[src/rtl/instr_mem_loader_pkg.sv]
// Shared types and constants for the boot-time instruction memory loader.
// Frame layout: sync byte, 16-bit little-endian word count, data bytes, XOR checksum.
package loader_pkg;

    localparam int         WC_W      = 16;
    localparam logic [7:0] SYNC_BYTE = 8'hA5;

    typedef enum logic [2:0] {
        ST_IDLE,
        ST_LEN_LO,
        ST_LEN_HI,
        ST_DATA,
        ST_CSUM,
        ST_DONE,
        ST_ERROR
    } state_t;

endpackage

[src/rtl/instr_mem_loader_word_assembler.sv]
// Collects four stream bytes into a little-endian 32-bit word; the complete
// pulse and the word are combinational so the parent can register them once.
module word_assembler
    import loader_pkg::*;
(
    input  logic        clk,
    input  logic        reset,
    input  logic        i_clear,
    input  logic        i_byte_en,
    input  logic [7:0]  i_byte,
    output logic        o_complete,
    output logic [31:0] o_word
);

    logic [23:0] r_shift;
    logic [1:0]  r_cnt;

    // The first byte of a word drifts down to [7:0] as later bytes arrive.
    assign o_complete = i_byte_en && (r_cnt == 2'd3);
    assign o_word     = {i_byte, r_shift};

    always_ff @(posedge clk) begin
        if (reset || i_clear) begin
            r_shift <= '0;
            r_cnt   <= '0;
        end else if (i_byte_en) begin
            r_shift <= {i_byte, r_shift[23:8]};
            r_cnt   <= r_cnt + 2'd1;
        end
    end

endmodule

[src/rtl/instr_mem_loader.sv]
// Boot loader: parses a framed byte stream, writes 32-bit words into the
// instruction memory and holds the core in reset until the checksum matches.
module instr_mem_loader
    import loader_pkg::*;
#(
    parameter logic [63:0] BASE_ADDR = 64'h0,
    parameter int          MAX_WORDS = 16
) (
    input  logic        clk,
    input  logic        reset,
    input  logic [7:0]  in_data,
    input  logic        in_valid,
    output logic        in_ready,
    output logic        wr_en,
    output logic [63:0] wr_addr,
    output logic [31:0] wr_data,
    output logic        hold_cpu,
    output logic        done,
    output logic        error
);

    localparam logic [WC_W:0]   LP_MAX = (WC_W + 1)'(MAX_WORDS);
    localparam logic [WC_W-1:0] LP_ONE = WC_W'(1);

    state_t            r_state;
    state_t            w_state_nx;
    logic              r_in_ready;
    logic              r_wr_en;
    logic [63:0]       r_wr_addr;
    logic [31:0]       r_wr_data;
    logic              r_hold_cpu;
    logic              r_done;
    logic              r_error;
    logic [7:0]        r_acc;
    logic [7:0]        r_len_lo;
    logic [WC_W-1:0]   r_len;
    logic [WC_W-1:0]   r_word_idx;

    logic              w_fire;
    logic              w_is_sync;
    logic              w_frame_start;
    logic              w_byte_en;
    logic              w_complete;
    logic [31:0]       w_word;
    logic [WC_W-1:0]   w_len;
    logic              w_in_hdr_data;

    assign w_fire        = in_valid && r_in_ready;
    assign w_is_sync     = (in_data == SYNC_BYTE);
    assign w_len         = {in_data, r_len_lo};
    assign w_frame_start = w_fire && w_is_sync &&
                           (r_state == ST_IDLE || r_state == ST_DONE || r_state == ST_ERROR);
    assign w_byte_en     = w_fire && (r_state == ST_DATA);
    assign w_in_hdr_data = (r_state == ST_LEN_LO) || (r_state == ST_LEN_HI) ||
                           (r_state == ST_DATA);

    word_assembler u_asm (
        .clk        (clk),
        .reset      (reset),
        .i_clear    (w_frame_start),
        .i_byte_en  (w_byte_en),
        .i_byte     (in_data),
        .o_complete (w_complete),
        .o_word     (w_word)
    );

    always_ff @(posedge clk) begin
        if (reset) r_state <= ST_IDLE;
        else       r_state <= w_state_nx;
    end

    always_comb begin
        w_state_nx = r_state;
        if (w_fire) begin
            case (r_state)
                ST_IDLE, ST_DONE, ST_ERROR: if (w_is_sync) w_state_nx = ST_LEN_LO;
                ST_LEN_LO: w_state_nx = ST_LEN_HI;
                ST_LEN_HI: begin
                    if ({1'b0, w_len} > LP_MAX) w_state_nx = ST_ERROR;
                    else if (w_len == '0)       w_state_nx = ST_CSUM;
                    else                        w_state_nx = ST_DATA;
                end
                ST_DATA: if (w_complete && (r_word_idx == r_len - LP_ONE)) w_state_nx = ST_CSUM;
                ST_CSUM: w_state_nx = (in_data == r_acc) ? ST_DONE : ST_ERROR;
                default: w_state_nx = ST_IDLE;
            endcase
        end
    end

    // Status flags follow the next state so they change together with it.
    always_ff @(posedge clk) begin
        if (reset) begin
            r_in_ready <= 1'b0;
            r_wr_en    <= 1'b0;
            r_wr_addr  <= '0;
            r_wr_data  <= '0;
            r_hold_cpu <= 1'b1;
            r_done     <= 1'b0;
            r_error    <= 1'b0;
            r_acc      <= '0;
            r_len_lo   <= '0;
            r_len      <= '0;
            r_word_idx <= '0;
        end else begin
            r_in_ready <= 1'b1;
            r_wr_en    <= w_complete;
            r_hold_cpu <= (w_state_nx != ST_DONE);
            r_done     <= (w_state_nx == ST_DONE);
            r_error    <= (w_state_nx == ST_ERROR);

            if (w_complete) begin
                r_wr_addr  <= BASE_ADDR + {{(62 - WC_W){1'b0}}, r_word_idx, 2'b00};
                r_wr_data  <= w_word;
                r_word_idx <= r_word_idx + LP_ONE;
            end

            if (w_frame_start)
                r_acc <= '0;
            else if (w_fire && w_in_hdr_data)
                r_acc <= r_acc ^ in_data;

            if (w_fire && r_state == ST_LEN_LO)
                r_len_lo <= in_data;

            if (w_fire && r_state == ST_LEN_HI) begin
                r_len      <= w_len;
                r_word_idx <= '0;
            end
        end
    end

    assign in_ready = r_in_ready;
    assign wr_en    = r_wr_en;
    assign wr_addr  = r_wr_addr;
    assign wr_data  = r_wr_data;
    assign hold_cpu = r_hold_cpu;
    assign done     = r_done;
    assign error    = r_error;

endmodule

[config.mk]
export PLATFORM = ihp-sg13g2
export DESIGN_NAME = instr_mem_loader
export DESIGN_NICKNAME = d
export VERILOG_FILES = /design/src/rtl/instr_mem_loader_pkg.sv /design/src/rtl/instr_mem_loader_word_assembler.sv /design/src/rtl/instr_mem_loader.sv
export SDC_FILE = /design/constraint.sdc
export NUM_CORES = 1
export LEC_CHECK = 0
export CAP_MARGIN = 20
export CORE_MARGIN = 20
export CORE_UTILIZATION = 56
export CTS_CLUSTER_DIAMETER = 120
export CTS_CLUSTER_SIZE = 6
export DETAILED_ROUTE_END_ITERATION = 7
export DONT_BUFFER_PORTS = 1
export PLACE_DENSITY = 0.84
export SLEW_MARGIN = 10
export SYNTH_ARGS = -nofsm -noshare
export SYNTH_HDL_FRONTEND = slang
export SYNTH_SLANG_ARGS = --single-unit
[constraint.sdc]
create_clock -name clk -period 1.45 [get_ports clk]
set_input_delay 0.0725 -clock clk [delete_from_list [all_inputs] [get_ports clk]]
set_output_delay 0.0725 -clock clk [all_outputs]
set_load 0.01 [all_outputs]
[ihp-sg13g2_excerpts/config.mk]
# From ihp-sg13g2/config.mk (excerpt)
# The design's config.mk overrides what is set with ?=.
export DONT_USE_CELLS += \
sg13g2_lgcp_1 \
sg13g2_sighold \
sg13g2_slgcp_1 \
sg13g2_dfrbp_2
export IO_PLACER_V ?= Metal2
export IO_PLACER_H ?= Metal3
export CORE_MARGIN ?= 17.5
export PLACE_DENSITY ?= 0.65
export MIN_ROUTING_LAYER    ?= Metal2
export MAX_ROUTING_LAYER    ?= Metal5
[ihp-sg13g2_excerpts/tech.lef]
# From ihp-sg13g2/lef/sg13g2_tech.lef (excerpt)
LAYER Metal1
  TYPE ROUTING ;
  DIRECTION HORIZONTAL ;
  PITCH 0.42 ;
  WIDTH 0.16 ;
END Metal1
LAYER Metal2
  TYPE ROUTING ;
  DIRECTION VERTICAL ;
  PITCH 0.48 ;
  WIDTH 0.20 ;
END Metal2
LAYER Metal3
  TYPE ROUTING ;
  DIRECTION HORIZONTAL ;
  PITCH 0.42 ;
  WIDTH 0.20 ;
END Metal3
LAYER Metal4
  TYPE ROUTING ;
  DIRECTION VERTICAL ;
  PITCH 0.48 ;
  WIDTH 0.20 ;
END Metal4
LAYER Metal5
  TYPE ROUTING ;
  DIRECTION HORIZONTAL ;
  PITCH 0.42 ;
  WIDTH 0.20 ;
END Metal5
# From ihp-sg13g2/lef/sg13g2_stdcell.lef (excerpt)
SITE CoreSite
  CLASS CORE ;
  SIZE 0.48 BY 3.78 ;
END CoreSite
[ihp-sg13g2_excerpts/setRC.tcl]
# From ihp-sg13g2/setRC.tcl (excerpt)
# kohm/um and pF/um, for estimates until the routed wires are extracted.
set_layer_rc -layer Metal2 -resistance 2.53519E-03 -capacitance 1.69121E-04
set_layer_rc -layer Metal3 -resistance 1.54329E-03 -capacitance 1.82832E-04
set_layer_rc -layer Metal4 -resistance 6.31424E-04 -capacitance 1.66454E-04
set_layer_rc -layer Metal5 -resistance 6.84051E-04 -capacitance 8.57431E-05
set_wire_rc -signal -resistance 2.07259E-03 -capacitance 1.73072E-04
set_wire_rc -clock -resistance 2.48603E-03 -capacitance 1.44812E-04
[ihp-sg13g2_excerpts/cells.lib]
/* Parts of the Liberty data used for synthesis and timing (excerpt, values as in the source). It
   holds, for a selection of cell families, the type with the most instances after synthesis (run
   1). It also covers part of the worst setup path after layout (run 1). Some of that path's arcs
   have their delay table, with only the index points near the path's slews and loads. The other
   tables are samples, cut to their first index points. Everything else is left out. */
/* ihp-sg13g2/lib/sg13g2_stdcell_typ_1p20V_25C.lib */
library (sg13g2_stdcell_typ_1p20V_25C) {
  delay_model : table_lookup;
  capacitive_load_unit (1,pf);
  leakage_power_unit : "1pW";
  time_unit : "1ns";
  voltage_unit : "1V";
  nom_temperature : 25;
  nom_voltage : 1.2;
  operating_conditions (sg13g2_stdcell_typ_1p20V_25C) {
    process : 1;
    temperature : 25;
    voltage : 1.2;
  }
  lu_table_template (TIMING_DELAY_7x7ds1) {
    variable_1 : input_net_transition;
    variable_2 : total_output_net_capacitance;
  }
  power_lut_template (passive_POWER_7x1ds1) {
    variable_1 : input_transition_time;
  }
  cell (sg13g2_a21oi_1) {
    area : 9.072;
    cell_leakage_power : 114.477;
    pin (Y) {
      direction : "output";
      function : "!((A1*A2)+B1)";
      max_capacitance : 0.3;
    }
    pin (A1) {
      direction : "input";
      capacitance : 0.00301392;
    }
    pin (A2) {
      direction : "input";
      capacitance : 0.00304949;
    }
    pin (B1) {
      direction : "input";
      capacitance : 0.00287829;
    }
  }
  cell (sg13g2_a21oi_2) {
    area : 14.5152;
    pin (Y) {
      direction : "output";
      function : "!((A1*A2)+B1)";
      max_capacitance : 0.6;
      timing () {
        related_pin : "A1";
        timing_sense : negative_unate;
        timing_type : combinational;
        cell_rise (TIMING_DELAY_7x7ds1) {
          index_1 ("0.0186, 0.0966");
          index_2 ("0.001, 0.0468");
          values ( \
            "0.0426892, 0.17852", \
            "0.0672979, 0.210893" \
          );
        }
      }
    }
    pin (A1) {
      direction : "input";
      capacitance : 0.00581304;
    }
    pin (A2) {
      direction : "input";
      capacitance : 0.00608028;
    }
    pin (B1) {
      direction : "input";
      capacitance : 0.00564011;
    }
  }
  cell (sg13g2_and3_1) {
    area : 12.7008;
    pin (X) {
      direction : "output";
      function : "(A*B*C)";
      max_capacitance : 0.3;
      timing () {
        related_pin : "C";
        timing_sense : positive_unate;
        timing_type : combinational;
        cell_rise (TIMING_DELAY_7x7ds1) {
          index_1 ("0.0186, 0.0966, 0.174");
          index_2 ("0.001, 0.0234");
          values ( \
            "0.102966, 0.178324", \
            "0.132, 0.208011", \
            "0.152779, 0.230248" \
          );
        }
      }
    }
    pin (A) {
      direction : "input";
      capacitance : 0.00253572;
    }
    pin (B) {
      direction : "input";
      capacitance : 0.00251441;
    }
    pin (C) {
      direction : "input";
      capacitance : 0.00252248;
    }
  }
  cell (sg13g2_buf_1) {
    area : 7.2576;
    cell_leakage_power : 110.317;
    pin (X) {
      direction : "output";
      function : "A";
      max_capacitance : 0.3;
    }
    pin (A) {
      direction : "input";
      capacitance : 0.00226339;
    }
  }
  cell (sg13g2_buf_4) {
    area : 14.5152;
    pin (X) {
      direction : "output";
      function : "A";
      max_capacitance : 1.2;
      timing () {
        related_pin : "A";
        timing_sense : positive_unate;
        timing_type : combinational;
        cell_fall (TIMING_DELAY_7x7ds1) {
          index_1 ("0.0966, 0.174");
          index_2 ("0.001, 0.0936");
          values ( \
            "0.0998451, 0.165055", \
            "0.124525, 0.191821" \
          );
        }
      }
    }
    pin (A) {
      direction : "input";
      capacitance : 0.00370215;
    }
  }
  cell (sg13g2_dfrbpq_1) {
    area : 48.9888;
    cell_leakage_power : 510.516;
    pin (Q) {
      direction : "output";
      function : "IQ";
      max_capacitance : 0.3;
    }
    pin (CLK) {
      direction : "input";
      capacitance : 0.00276968;
      internal_power () {
        rise_power (passive_POWER_7x1ds1) {
          index_1 ("0.0186, 0.0966, 0.174");
          values ( \
            "0.0110468, 0.0106605, 0.0106869" \
          );
        }
      }
    }
    pin (D) {
      direction : "input";
      capacitance : 0.00141962;
    }
    pin (RESET_B) {
      direction : "input";
      capacitance : 0.00508666;
    }
    ff (IQ,IQN) {
      clear : "RESET_B'";
      clocked_on : "CLK";
      next_state : "D";
    }
  }
  cell (sg13g2_dfrbpq_2) {
    area : 50.8032;
    pin (Q) {
      direction : "output";
      function : "IQ";
      max_capacitance : 0.6;
      timing () {
        related_pin : "CLK";
        timing_sense : non_unate;
        timing_type : rising_edge;
        cell_fall (TIMING_DELAY_7x7ds1) {
          index_1 ("0.0186, 0.0966");
          index_2 ("0.001, 0.0468, 0.078");
          values ( \
            "0.166796, 0.229169, 0.264228", \
            "0.204373, 0.266674, 0.301771" \
          );
        }
      }
    }
    pin (CLK) {
      direction : "input";
      capacitance : 0.00277906;
    }
    pin (D) {
      direction : "input";
      capacitance : 0.00142328;
    }
    pin (RESET_B) {
      direction : "input";
      capacitance : 0.00513072;
    }
    ff (IQ,IQN) {
      clear : "RESET_B'";
      clocked_on : "CLK";
      next_state : "D";
    }
  }
  cell (sg13g2_nand2_1) {
    area : 7.2576;
    cell_leakage_power : 81.2456;
    pin (Y) {
      direction : "output";
      function : "!(A*B)";
      max_capacitance : 0.3;
    }
    pin (A) {
      direction : "input";
      capacitance : 0.00288593;
    }
    pin (B) {
      direction : "input";
      capacitance : 0.00297812;
    }
  }
  cell (sg13g2_nor2_1) {
    area : 7.2576;
    pin (Y) {
      direction : "output";
      function : "!(A+B)";
      max_capacitance : 0.3;
      timing () {
        related_pin : "B";
        timing_sense : negative_unate;
        timing_type : combinational;
        cell_rise (TIMING_DELAY_7x7ds1) {
          index_1 ("0.0186, 0.0966");
          index_2 ("0.001, 0.0234");
          values ( \
            "0.0354437, 0.167884", \
            "0.0583183, 0.203188" \
          );
        }
      }
    }
    pin (A) {
      direction : "input";
      capacitance : 0.00304068;
    }
    pin (B) {
      direction : "input";
      capacitance : 0.00291906;
    }
  }
  cell (sg13g2_or4_1) {
    area : 14.5152;
    pin (X) {
      direction : "output";
      function : "(A+B+C+D)";
      max_capacitance : 0.3;
      timing () {
        related_pin : "A";
        timing_sense : positive_unate;
        timing_type : combinational;
        cell_fall (TIMING_DELAY_7x7ds1) {
          index_1 ("0.0186, 0.0966, 0.174");
          index_2 ("0.001, 0.0234");
          values ( \
            "0.186325, 0.273292", \
            "0.21251, 0.299456", \
            "0.231399, 0.318971" \
          );
        }
      }
    }
    pin (A) {
      direction : "input";
      capacitance : 0.00258785;
    }
    pin (B) {
      direction : "input";
      capacitance : 0.00249715;
    }
    pin (C) {
      direction : "input";
      capacitance : 0.00246439;
    }
    pin (D) {
      direction : "input";
      capacitance : 0.00238229;
    }
  }
  cell (sg13g2_xnor2_1) {
    area : 14.5152;
    pin (Y) {
      direction : "output";
      function : "!(A^B)";
      max_capacitance : 0.3;
      timing () {
        related_pin : "A";
        timing_sense : non_unate;
        timing_type : combinational;
        cell_fall (TIMING_DELAY_7x7ds1) {
          index_1 ("0.0186, 0.0966");
          index_2 ("0.001, 0.0234");
          values ( \
            "0.0484446, 0.143705", \
            "0.0771565, 0.180533" \
          );
        }
      }
    }
    pin (A) {
      direction : "input";
      capacitance : 0.00562179;
    }
    pin (B) {
      direction : "input";
      capacitance : 0.00508831;
    }
  }
}
Word level (Yosys, flattened, before mapping) --
Cells that the tools add are included.
Cells by class: add/subtract/negate cells 3, magnitude comparators 1, eq/ne operators 13, multiplexer cells 8, bitwise gates (word level) 1, reductions and logical operators 19
Operators with widths (number):
- adder 16 x 1 -> 16 bit (second input constant) | 1
- equality test 16 bit | 1
- greater-than comparator 16 x 5 -> 1 bit (second input constant) | 1
- logical NOT 16 bit | 1
- subtractor 16 x 1 -> 16 bit (second input constant) | 1
- equality test 3 bit (second input constant) | 5
- two-way mux 3 bit | 5
- one-hot mux 3 bit (5 select lines) | 1
- logical AND 1 bit | 9
- equality test 8 bit | 1
- equality test 8 bit (second input constant) | 1
- XOR 8 bit | 1
- equality test 3 x 2 -> 1 bit (second input constant) | 2
- logical OR 1 bit | 5
- OR reduction 2 bit | 2
- equality test 3 x 1 -> 1 bit (second input constant) | 1
- logical NOT 3 bit | 1
- inequality test 3 bit (second input constant) | 1
- OR reduction 3 bit | 1
- adder 2 x 1 -> 2 bit (second input constant) | 1
- equality test 2 bit (second input constant) | 1
- two-way mux 2 bit | 1
- two-way mux 1 bit | 1
Word-level totals: flip-flop bits (word level) 130, bits of input ports 11, output and inout bits 101, logic and storage cells 59

Depth between registers and ports, before layout --
Gate-level depths: netlist (run 1).
word-level depth 8, gate-level depth with buffers 11, gate-level depth less buffers 7

Hierarchy --
From an unflattened synthesis (run 1), not the netlist that was laid out.
Unflattened totals: cell total of the unflattened synthesis 775, area, all modules 12466.6 um2
Modules (own cells, without submodules):
- instr_mem_loader | instances 1, cells each 652, area each 10126.1 um2, sequential area each 5094.8 um2
- word_assembler | instances 1, cells each 123, area each 2340.6 um2, sequential area each 1273.7 um2

Worst setup path after synthesis (run 1) --
OpenSTA, ideal clock, no wires.
path kind register -> register, from reg r_len[0], to reg r_done, in the netlist done, library setup time 0.119 ns, arrival 1.399 ns, data required time 1.331 ns, slack -0.067 ns, stages on the path, launching flop included 9, path buffers 1, period minus slack after synthesis 1.517 ns, path through dfrbpq_1 > buf_8 > nor4_2 > nand4_1 > or4_1 > nand4_1 > nand4_1 > a21oi_2 > and3_1
On the way: cells in the longest elaborated chain, start to end 7
Ends and longest elaborated chain:
- start, declared | RTL line instr_mem_loader.sv:36 | logic [WC_W-1:0] r_len;
- start signal, assigned | RTL line instr_mem_loader.sv:126 | r_len <= w_len;
- subtractor 16 x 1 -> 16 bit | RTL line instr_mem_loader.sv:83 | ST_DATA: if (w_complete && (r_word_idx == r_len - LP_ONE)) w_state_nx = ST_CSUM;
- equality test 16 bit | RTL line instr_mem_loader.sv:83
- logical AND 1 bit | RTL line instr_mem_loader.sv:83
- two-way mux 3 bit | RTL line instr_mem_loader.sv:83
- one-hot mux 3 bit (5 select lines) | RTL line instr_mem_loader.sv:75 | case (r_state)
- two-way mux 3 bit | RTL line instr_mem_loader.sv:74 | if (w_fire) begin
- equality test 3 bit | RTL line instr_mem_loader.sv:108 | r_done <= (w_state_nx == ST_DONE);
- end signal, assigned | RTL line instr_mem_loader.sv:108
- end, declared | RTL line instr_mem_loader.sv:32 | logic r_done;
Every way passes these cells. A chain may end at the register's enable or synchronous reset.

Worst setup path after layout (run 1) --
Ends and elaborated chain as after synthesis.

Use of the excerpt's cells after synthesis (run 1) --
Instances and area:
- nand2_1 | number 198, total area 1437.0 um2
- dfrbpq_1 | number 130, total area 6368.5 um2
- a21oi_1 | number 104, total area 943.5 um2
- buf_1 | number 101, total area 733.0 um2
- nor2_1 | number 50, total area 362.9 um2
- xnor2_1 | number 25, total area 362.9 um2
- and3_1 | number 5, total area 63.5 um2
- or4_1 | number 2, total area 29.0 um2
- a21oi_2 | number 1, total area 14.5 um2
- types not in the excerpt (24) | number 137, total area 1545.7 um2
- all cells | number 753, total area 11860.5 um2

Slew, load and delay along the final worst setup path (run 1) --
With extracted wires. A load is pins plus wire; the timer also models wire resistance, so a delay can differ from the table's value at that load.
Launch: path kind register -> register, launch clock arrival 0.3539 ns
Arc by arc:
- dfrbpq_2 | timing arc CLK -> Q, transitions rise -> fall, input wire delay 0.0000 ns, slew at the input 0.0216 ns, fanout 2, load 0.0119 pF, cell delay 0.1830 ns
- buf_1 | timing arc A -> X, transitions fall -> fall, input wire delay 0.0002 ns, slew at the input 0.0316 ns, fanout 2, load 0.0079 pF, cell delay 0.0753 ns
- or4_1 | timing arc A -> X, transitions fall -> fall, input wire delay 0.0001 ns, slew at the input 0.0338 ns, fanout 2, load 0.0115 pF, cell delay 0.2322 ns
- buf_1 | timing arc A -> X, transitions fall -> fall, input wire delay 0.0001 ns, slew at the input 0.0682 ns, fanout 1, load 0.0043 pF, cell delay 0.0817 ns
- nor2_1 | timing arc B -> Y, transitions fall -> rise, input wire delay 0.0000 ns, slew at the input 0.0247 ns, fanout 1, load 0.0071 pF, cell delay 0.0737 ns
- xnor2_1 | timing arc A -> Y, transitions rise -> fall, input wire delay 0.0000 ns, slew at the input 0.0783 ns, fanout 1, load 0.0103 pF, cell delay 0.1126 ns
- nor4_2 | timing arc C -> Y, transitions fall -> rise, input wire delay 0.0002 ns, slew at the input 0.0806 ns, fanout 1, load 0.0058 pF, cell delay 0.1396 ns
- nand4_1 | timing arc D -> Y, transitions rise -> fall, input wire delay 0.0001 ns, slew at the input 0.1196 ns, fanout 1, load 0.0049 pF, cell delay 0.1456 ns
- buf_4 | timing arc A -> X, transitions fall -> fall, input wire delay 0.0000 ns, slew at the input 0.0998 ns, fanout 3, load 0.0216 pF, cell delay 0.1151 ns
- a21oi_2 | timing arc A1 -> Y, transitions fall -> rise, input wire delay 0.0008 ns, slew at the input 0.0328 ns, fanout 3, load 0.0133 pF, cell delay 0.0839 ns
- and3_1 | timing arc C -> X, transitions rise -> rise, input wire delay 0.0001 ns, slew at the input 0.0863 ns, fanout 1, load 0.0042 pF, cell delay 0.1390 ns
At the end point: arrival 1.7375 ns, data required time 1.6866 ns, slack -0.0509 ns

==> results of run 1 <==
==> power by group through the flow <==
stage	logic [mW]	registers (mW)	clock network, mW
floorplan	0.133	4.90	0
global placement	0.0917	4.89	0
detailed placement	0.0920	4.90	0
CTS	0.121	4.86	4.60
global route	0.189	4.86	4.80
finish	0.167	4.86	4.59
==> layout by cell type (no fill, tap or decap) <==
master         netlist  routed
nor3_1               9       6
nor2_1              50      49
nor4_1               9       7
inv_1                6       8
and3_1               5       4
nand2_1            198     195
mux2_1               4       4
nor2_2               0       1
a221oi_1             1       1
a21oi_2              1       1
nor3_2               1       4
xor2_1              24      24
a21o_1               2       2
buf_2                7      13
nand2b_1             6       6
a21oi_1            104     104
or3_1                2       2
nand2_2              0       3
and4_1               2       2
o21ai_1              2       2
nand3_1              9       9
and3_2               0       1
dfrbpq_1           130     127
buf_16               0      17
and2_1               4       4
nor4_2               3       5
nand4_1             15      15
a22oi_1              5       5
or2_1                5       5
tiehi                1     130
dfrbpq_2             0       3
buf_8                1      33
or4_1                2       2
tielo                1      48
nor2b_1             13      13
dlygate4sd3_1        0      13
nand3b_1             5       5
buf_1              101      87
xnor2_1             25      25
buf_4                0       2
==> state kept, by name (all words and copies together), names as in the netlist <==
name and count:
error 1, hold_cpu 1, wr_en 1, done 1, r_state 3, wr_data 32
r_acc 8, r_word_idx 16, u_asm.r_shift 24, r_len 16, in_ready 1, r_len_lo 8
u_asm.r_cnt 2, wr_addr 16
==> worst register-to-register path, stage by stage (launching register included) <==
cell	delay (ns)
dfrbpq_2	0.18
buf_1	0.08
or4_1	0.23
buf_1	0.08
nor2_1	0.07
xnor2_1	0.11
nor4_2	0.14
nand4_1	0.15
buf_4	0.12
a21oi_2	0.08
and3_1	0.14
==> final timing paths <==
path / startpoint / to / slack (ns) / depth (start not counted)
worst min register to register: u_asm.r_shift[0] / wr_data[0] / 0.29 / 2
worst min-delay path: in_valid / wr_addr[4] / 0.07 / 5
worst max register to register: r_len[0] / done / -0.05 / 10
worst max-delay path: r_len[0] / done / -0.05 / 10
==> through the flow <==
stage               setup slack, ns  total power, mW  util (%)  instance area [µm²]
floorplan                   -0.0249             5.03         -                13100
global placement            -0.0280             4.99      64.3                13000
detailed placement          -0.0883             4.99      64.3                13000
CTS                         -0.0217             9.58      73.0                14800
global route                 -0.155             9.84      73.7                14900
finish                      -0.0509             9.61      73.7                14900
==> layout make-up <==
| cell class | count | share of cell area, % |
|---|---|---|
| multi-input cells | 506 | 31.4 |
| clock inverters | 2 | 0.0729 |
| clock buffers | 49 | 10.1 |
| tie cells | 178 | 8.65 |
| inverters | 6 | 0.219 |
| repair buffers | 116 | 6.94 |
| flip-flops and latches | 130 | 42.7 |
==> routing by layer <==
metal	up-vias	global-route usage, %	share of wire (%)
Metal3	194	14.2	42
Metal5	-	0	0
Metal4	0	0.197	4.2
Metal2	2380	24.5	54
Metal1	2815	-	-
==> cell families after synthesis <==
group	Yosys count
other	2
AND/OR/NAND/NOR	338
flip-flops	130
AO/OA/AOI/OAI	115
buffers and inverters	115
multiplexers	4
XOR/XNOR	49
==> what timing repair did <==
action	CTS	global route
setup buffers	5	5
pin swaps	4	16
endpoints found under the setup margin	5	65
endpoints found under the hold margin	96	77
resized for setup	4	14
hold buffers	12	3
==> results.ini, run 1 <==
[final_layout]
fill_cells=862
drive_above_1_share_pct=8.41
n_antenna_cell=0
final_cells=987
seq_area_mm2=0.00637
area_growth_pct=25.9
multi_input_area_mm2=0.00468
num-nets-final=998

[power_and_ir_drop]
peakVddDrop_mv=5.38
pwr-share-seq_pct=50.5
cellPowerDensity_mw_per_mm2=644
p_sw_mw=1.46
pwr-share-comb_pct=1.7
sw_frac_of_total_pct=15.1
p_leak_nw=432
p_int_mw=8.16
power.share.clock_pct=47.7

[clock_tree]
cts_made_buffers=49
cts.path.max_buffers=3
clock-sinks=130
cts_tree=built
cts_root_buf=buf_8
clock_latency_ns=0.36
htree_levels=5
clkSlewWorstSetupHoldPaths_ns=0.02

[grt]
grt-ovfl-total=0
grt_pass1_wl_um=36900
track_usage_pct=9.41
grt_pass1_vias=5373
grt_max_degree=79
antenna_found_initial=0

[die]
dieArea_mm2=0.0344
taps=0
start_util_pct=58.5
io_pins=112
dieHeight_um=186
coreArea_mm2=0.0203
rows=37
die_x_um=186

[yosys]
ys_ff_latch=130
synth_flop_cell=dfrbpq_1
synthSimpleGateAreaFrac_pct=23.4
synth_comb_area_leader=simple AND/OR/NAND/NOR gates
yosysMostFrequentCell=nand2_1
synthesis.area_mm2=0.0119
synth-compound-area-share_pct=9.02
yosys_warnings=1
synth.area.top_cells=dfrbpq_1, nand2_1, a21oi_1
netlist.area_leader.share_pct=53.7
synth_largest_area_cell=dfrbpq_1
synth_cell_types=33
synthXorXnorAreaFrac_pct=6.00
yosysSeqAreaShare_pct=53.7
synthTopCellsByCount=nand2_1, dfrbpq_1, a21oi_1, buf_1, nor2_1
synth.area.mux_share_pct=0.612
syn_avg_cell_area_um2=15.8
synthesis.instances=753

[sta]
hold_viol=0
clock.fmax_mhz=666
rsz0062_at_grt=true
finalCritPeriodShare_pct=104
max_slew.worst_pin.slew_ns=0.288
drv_fanout=2
slew_violations=0
worst_slack_ns=-0.0509
setup_tns_ns=-0.0644
hold_ws_ns=0.0693
skew_ns=0.0101
maxSlewHeadroom_pct=88.5
period_needed_ns=1.50
setup_viol=2

[routing]
drc_errors=0
metal2_length_um=12900
route.metal3.wl_um=9930
drt-initial-drc-count=295
vias=5389
totalWireLength_um=23900
wl_per_cell_um=24.2
dr_wl_metal4_um=999
ant_nets=0
drtPass1Iterations=5
viasPerCell=5.46

[placement]
place_hpwl_um=16700
post-place-cells=914
io_buffers=0
gp_congestion=0.514

[setup_path]
critPathBufInv=3
crit_fanout=3
path_delay_family=simple AND/OR/NAND/NOR gates
crit_chain=buf_1 -> or4_1 -> buf_1 -> nor2_1 -> xnor2_1 -> nor4_2 -> nand4_1 -> buf_4 -> a21oi_2 -> and3_1
critical-path-max-stage-delay_ns=0.23
startpoint_type=flop
critPathCaptureType=flop
path_class=reg -> reg
cp.arrival_ns=1.74
worst_path_max_delay_cell=or4_1
required_ns=1.69
cp_common_cell=buf_1

[job]
maxCapViolCount=0

[outcome]
status=finished, violations left
violations=fanout limit, setup timing

[worst_hold_path]
hp-class=in -> reg

Power figures use the tool's default switching activity.
==> run 2: changes to the inputs <==
--- a/config.mk
+++ b/config.mk
@@ -12,6 +12,7 @@
 export CTS_CLUSTER_SIZE = 6
 export DETAILED_ROUTE_END_ITERATION = 7
 export DONT_BUFFER_PORTS = 1
+export MAX_ROUTING_LAYER = Metal4
 export PLACE_DENSITY = 0.84
 export SLEW_MARGIN = 10
 export SYNTH_ARGS = -nofsm -noshare
==> run 2 against run 1 <==
Compared with the run above: setup slack improved by 0.00075 ns; via count decreased by 0.95%; cell area increased by 0.30%; clock power about the same; non-clock buffer count increased by 1; final cell count increased by 0.10%; the flow still finishes with violations (fanout limit, setup timing); worst hold slack improved by 0.00051 ns; total power decreased by 0.11%; sequential share of layout area decreased by 0.13 points; fmax about the same; critical path depth unchanged; wire length increased by 0.35%.
==> results.ini, run 2 (same netlist as run 1, synthesis figures left out) <==
[outcome]
status=finished, violations left
violations=fanout limit, setup timing

[clock_tree]
clkSlewWorstSetupHoldPaths_ns=0.02
cts_tree=built
cts_made_buffers=49
cts_root_buf=buf_8
clock_latency_ns=0.36
clock-sinks=130
htree_levels=5
cts.path.max_buffers=3

[setup_path]
reg2reg_slack_ns=-0.05
cp.arrival_ns=1.74
rr_startpoint=r_len[3]
crit_start=r_len[3]
path_class=reg -> reg
crit_chain=nor4_2 -> buf_1 -> nand4_1 -> buf_2 -> or4_1 -> nand4_1 -> nand4_1 -> buf_4 -> a21oi_2 -> and3_1
critical-path-max-stage-delay_ns=0.19
critPathCaptureType=flop
cp_common_cell=nand4_1
path_delay_family=simple AND/OR/NAND/NOR gates
timing.rr.end=done
startpoint_type=flop
required_ns=1.69
critPathBufInv=3
worst_path_max_delay_cell=or4_1
reg2reg_depth=10
crit_fanout=4

[sta]
max_slew.worst_pin.slew_ns=0.300
finalCritPeriodShare_pct=103
period_needed_ns=1.50
setup_viol=3
hold_viol=0
clock.fmax_mhz=667
hold_ws_ns=0.0698
worst_slack_ns=-0.0501
drv_fanout=2
slew_violations=0
rsz0062_at_grt=true
maxSlewHeadroom_pct=88.0
skew_ns=0.0115

[routing]
vias=5338
ant_nets=0
drtPass1Iterations=4
wl_per_cell_um=24.3
totalWireLength_um=24000
drt-initial-drc-count=290
viasPerCell=5.40
drc_errors=0

[final_layout]
drive_above_1_share_pct=8.50
post-route-util_pct=73.9
layout_commonest_cell=nand2_1
fill_cells=861
area_growth_pct=26.3
largest_register_ffs=32
n_antenna_cell=0
num-nets-final=999
layout_common_cells=nand2_1, tiehi, dfrbpq_1, a21oi_1, buf_1

[die]
dieArea_mm2=0.0344
coreArea_mm2=0.0203
die_x_um=186
rows=37
dieHeight_um=186
start_util_pct=58.5
taps=0
io_pins=112

[grt]
grt_max_degree=79
grt_pass1_wl_um=37000
track_usage_pct=13.1
grt-ovfl-total=0
grt_busiest_layer=Metal2
use_metal2_pct=24.6
grt_pass1_vias=5380
metal4_usage_pct=0.145
antenna_found_initial=0
grtUsagemetal3_pct=14.2

[worst_hold_path]
hp-class=in -> reg
hold_end=wr_addr[4]
whs_path_depth=5
hp-start=in_valid

[placement]
place_hpwl_um=16700
gp_congestion=0.640
io_buffers=0

[power_and_ir_drop]
peakVddDrop_mv=5.00
p_sw_mw=1.44
cellPowerDensity_mw_per_mm2=641
pwr-share-seq_pct=50.6
p_leak_nw=430
sw_frac_of_total_pct=15.0
power.share.clock_pct=47.6
p_int_mw=8.16
pwr-share-comb_pct=1.8

[job]
maxCapViolCount=0

[run 2: cell types whose count changed in the layout (fill, tap and decap cells not counted)]
| cell | before | now |
|---|---|---|
| buf_16 | 17 | 18 |
[run 2: per-layer routing]
metal / wire [µm] / vias up
Metal1: - / 2819
Metal2: 13000 / 2361
Metal3: 9990 / 158
Metal4: 946 / 0
Metal5: 0 / -
[run 2: through the flow]
stage | power (mW) | setup slack, ns | TNS (ns) | instances | area [µm²]
floorplan | 5.03 | -0.0249 | -0.0412 | 929 | 13100
global placement | 4.99 | -0.0280 | -0.0430 | 914 | 13000
detailed placement | 4.99 | -0.0883 | -0.206 | 914 | 13000
CTS | 9.58 | -0.0217 | -0.0417 | 981 | 14800
global route | 9.85 | -0.155 | -0.698 | 988 | 15000
finish | 9.60 | -0.0501 | -0.0683 | 988 | 15000
[run 2: how the worst max path moves through the flow]
| stage | to | cells after the start |
|---|---|---|
| floorplan | done | 7 |
| global placement | done | 9 |
| detailed placement | done | 9 |
| CTS | r_state[1] | 12 |
| global route | done | 10 |
| finish | done | 10 |
[run 2: worst register-to-register path, stage by stage, from the launching register on]
cell      delay, ns
dfrbpq_1       0.18
nor4_2         0.16
buf_1          0.11
nand4_1        0.11
buf_2          0.13
or4_1          0.19
nand4_1        0.06
nand4_1        0.10
buf_4          0.12
a21oi_2        0.08
and3_1         0.14
[run 2: repair_timing]
item,4_1_cts,5_1_grt
pin swaps,4,16
setup endpoints to repair,5,65
setup buffers,5,5
gates resized for setup,4,14
hold endpoints to repair,96,77
hold buffers,12,4
[run 2: layout make-up]
class	count	area, µm²	area share, %
Clock buffer	49	1500	10.0
Clock inverter	2	10.9	0.0727
Inverter	6	32.7	0.218
Multi-Input combinational cell	506	4680	31.3
Sequential cell	130	6370	42.6
Tie cell	178	1290	8.63
Timing Repair Buffer	117	1080	7.22
[run 2: power groups by stage]
| stage | Sequential (mW) | Combinational [mW] | Clock (mW) |
|---|---|---|---|
| after CTS | 4.86 | 0.121 | 4.60 |
| after detailed placement | 4.90 | 0.0920 | 0 |
| final | 4.86 | 0.173 | 4.57 |
| after floorplan | 4.90 | 0.133 | 0 |
| after global placement | 4.89 | 0.0917 | 0 |
| after global routing | 4.86 | 0.196 | 4.80 |
==> run 3: changes to the inputs <==
--- a/config.mk
+++ b/config.mk
@@ -12,6 +12,7 @@
 export CTS_CLUSTER_SIZE = 6
 export DETAILED_ROUTE_END_ITERATION = 7
 export DONT_BUFFER_PORTS = 1
+export GPL_TIMING_DRIVEN = 0
 export MAX_ROUTING_LAYER = Metal4
 export PLACE_DENSITY = 0.84
 export SLEW_MARGIN = 10
==> run 3 against run 2 <==
Compared with the run above: the flow still finishes with violations (fanout limit, setup timing); flip-flop and latch count unchanged; worst hold slack got worse by 0.042 ns; clock skew about the same; wire length grew 6.8%; critical path type unchanged.
==> results.ini, run 3 (same netlist as run 1, synthesis figures left out) <==
[outcome]
status=finished, violations left
violations=fanout limit, setup timing

[sta]
period_needed_ns=1.67
rsz0062_at_grt=true
skew_ns=0.0118
max_slew.worst_pin.slew_ns=0.295
slew_violations=0
hold_viol=0
setup_tns_ns=-1.42
maxSlewHeadroom_pct=88.2
clock.fmax_mhz=598
finalCritPeriodShare_pct=115
worst_slack_ns=-0.224
setup_viol=19
drv_fanout=1

[final_layout]
largest_register_ffs=32
area_growth_pct=30.6
num-nets-final=1068
layout_commonest_cell=nand2_1
post-route-util_pct=76.4
final_cells=1057
drive_above_1_share_pct=11.9
layout_common_cells=nand2_1, buf_1, tiehi, dfrbpq_1, a21oi_1
n_antenna_cell=0

[grt]
grt_pass1_wl_um=38900
track_usage_pct=13.7
grt_max_degree=17
grt-ovfl-total=0
grt_pass1_vias=5734
antenna_found_initial=0

[clock_tree]
cts_root_buf=buf_8
clock_latency_ns=0.37
cts.path.max_buffers=3
clock-sinks=130
htree_levels=5
cts_tree=built
cts_made_buffers=49
clkSlewWorstSetupHoldPaths_ns=0.03

[routing]
drc_errors=0
route.metal3.wl_um=10800
dr_wl_metal4_um=1130
vias=5758
totalWireLength_um=25600
viasPerCell=5.45
ant_nets=0
wl_per_cell_um=24.2
drtPass1Iterations=5
metal2_length_um=13600
drt-initial-drc-count=331

[power_and_ir_drop]
p_leak_nw=404
peakVddDrop_mv=11.7
cellPowerDensity_mw_per_mm2=624

[die]
start_util_pct=58.5
die_x_um=186
taps=0
io_pins=112
dieArea_mm2=0.0344
dieHeight_um=186
rows=37
coreArea_mm2=0.0203

[setup_path]
rr_startpoint=r_len[2]
cp_common_cell=buf_2
path_class=reg -> reg
required_ns=1.69
timing.rr.end=done
endpoint=done
worst_path_max_delay_cell=dfrbpq_2
path_delay_family=simple AND/OR/NAND/NOR gates
reg2reg_depth=11
cp.arrival_ns=1.91
crit_chain=nor4_2 -> buf_2 -> buf_8 -> nand3_1 -> mux2_1 -> nor4_2 -> nand4_1 -> buf_2 -> buf_2 -> a21oi_2 -> and3_1
crit_start=r_len[2]
critPathCaptureType=flop
critPathBufInv=4
crit_fanout=5
startpoint_type=flop
reg2reg_slack_ns=-0.22
path_depth=11
critical-path-max-stage-delay_ns=0.21

[placement]
post-place-cells=963
io_buffers=0
place_hpwl_um=17700
pre_cts_ws_ns=-0.513
gp_congestion=0.632

[job]
maxCapViolCount=0

[worst_hold_path]
hp-class=in -> reg

==> run 3: cell count changes in the layout (fill, tap and decap cells not counted), moves of 4 or more <==
cell and delta:
a21oi_1 -5, buf_8 +4, buf_2 +22, buf_1 +53, dlygate4sd3_1 -11, a21oi_2 +5
==> run 3: what timing repair did <==
action	CTS	global route
endpoints found under the hold margin	6	4
hold buffers	1	1
endpoints found under the setup margin	106	94
gates resized for setup	46	29
setup buffers	35	20
pin swaps	17	19
==> run 3: worst min path at each step <==
stage	from	to	slack [ns]	cells after the start
2_1_floorplan	reset	r_state[2]	0.22	2
3_3_place_gp	reset	r_state[2]	0.24	2
3_5_place_dp	wr_en	wr_en	0.25	0
4_1_cts	in_data[5]	wr_data[29]	0.006	3
5_1_grt	in_data[4]	wr_data[28]	0.02	3
6_report	in_data[5]	wr_data[29]	0.03	3
==> run 3: metal layers <==
metal,share of wire [%],up-vias,GRT usage (%)
Metal4,4.4,0,0.382
Metal5,0,-,-
Metal3,42,199,15.0
Metal1,-,2953,-
Metal2,53,2606,25.3
==> run 3: stage by stage <==
| step | total power [mW] | hold WS, ns | cell area (µm²) |
|---|---|---|---|
| 3_5_place_dp | 5.07 | 0.249 | 13400 |
| 5_1_grt | 9.87 | 0.0234 | 15500 |
| 6_report | 9.67 | 0.0274 | 15500 |
| 3_3_place_gp | 5.06 | 0.245 | 13100 |
| 4_1_cts | 9.64 | 0.00581 | 15300 |
| 2_1_floorplan | 5.03 | 0.219 | 13100 |
==> run 3: worst register-to-register path, stage by stage, from the launching register on <==
cell	delay (ns)
dfrbpq_2	0.21
nor4_2	0.12
buf_2	0.13
buf_8	0.08
nand3_1	0.11
mux2_1	0.19
nor4_2	0.16
nand4_1	0.14
buf_2	0.12
buf_2	0.09
a21oi_2	0.07
and3_1	0.15
==> run 3: layout make-up <==
cell class	instances	area (µm²)
inverter	6	34.5
multi-input combinational	506	4740
clock buffer	49	1500
tie	178	1290
sequential	130	6380
buffer	101	755
clock inverter	2	10.9
timing repair buffer	85	778
fill	826	4780
==> run 3: where the power goes <==
part           total, mW  switching [mW]  internal (mW)
sequential          4.86         0.00183           4.86
combinational      0.204           0.156         0.0475
clock               4.60            1.34           3.27
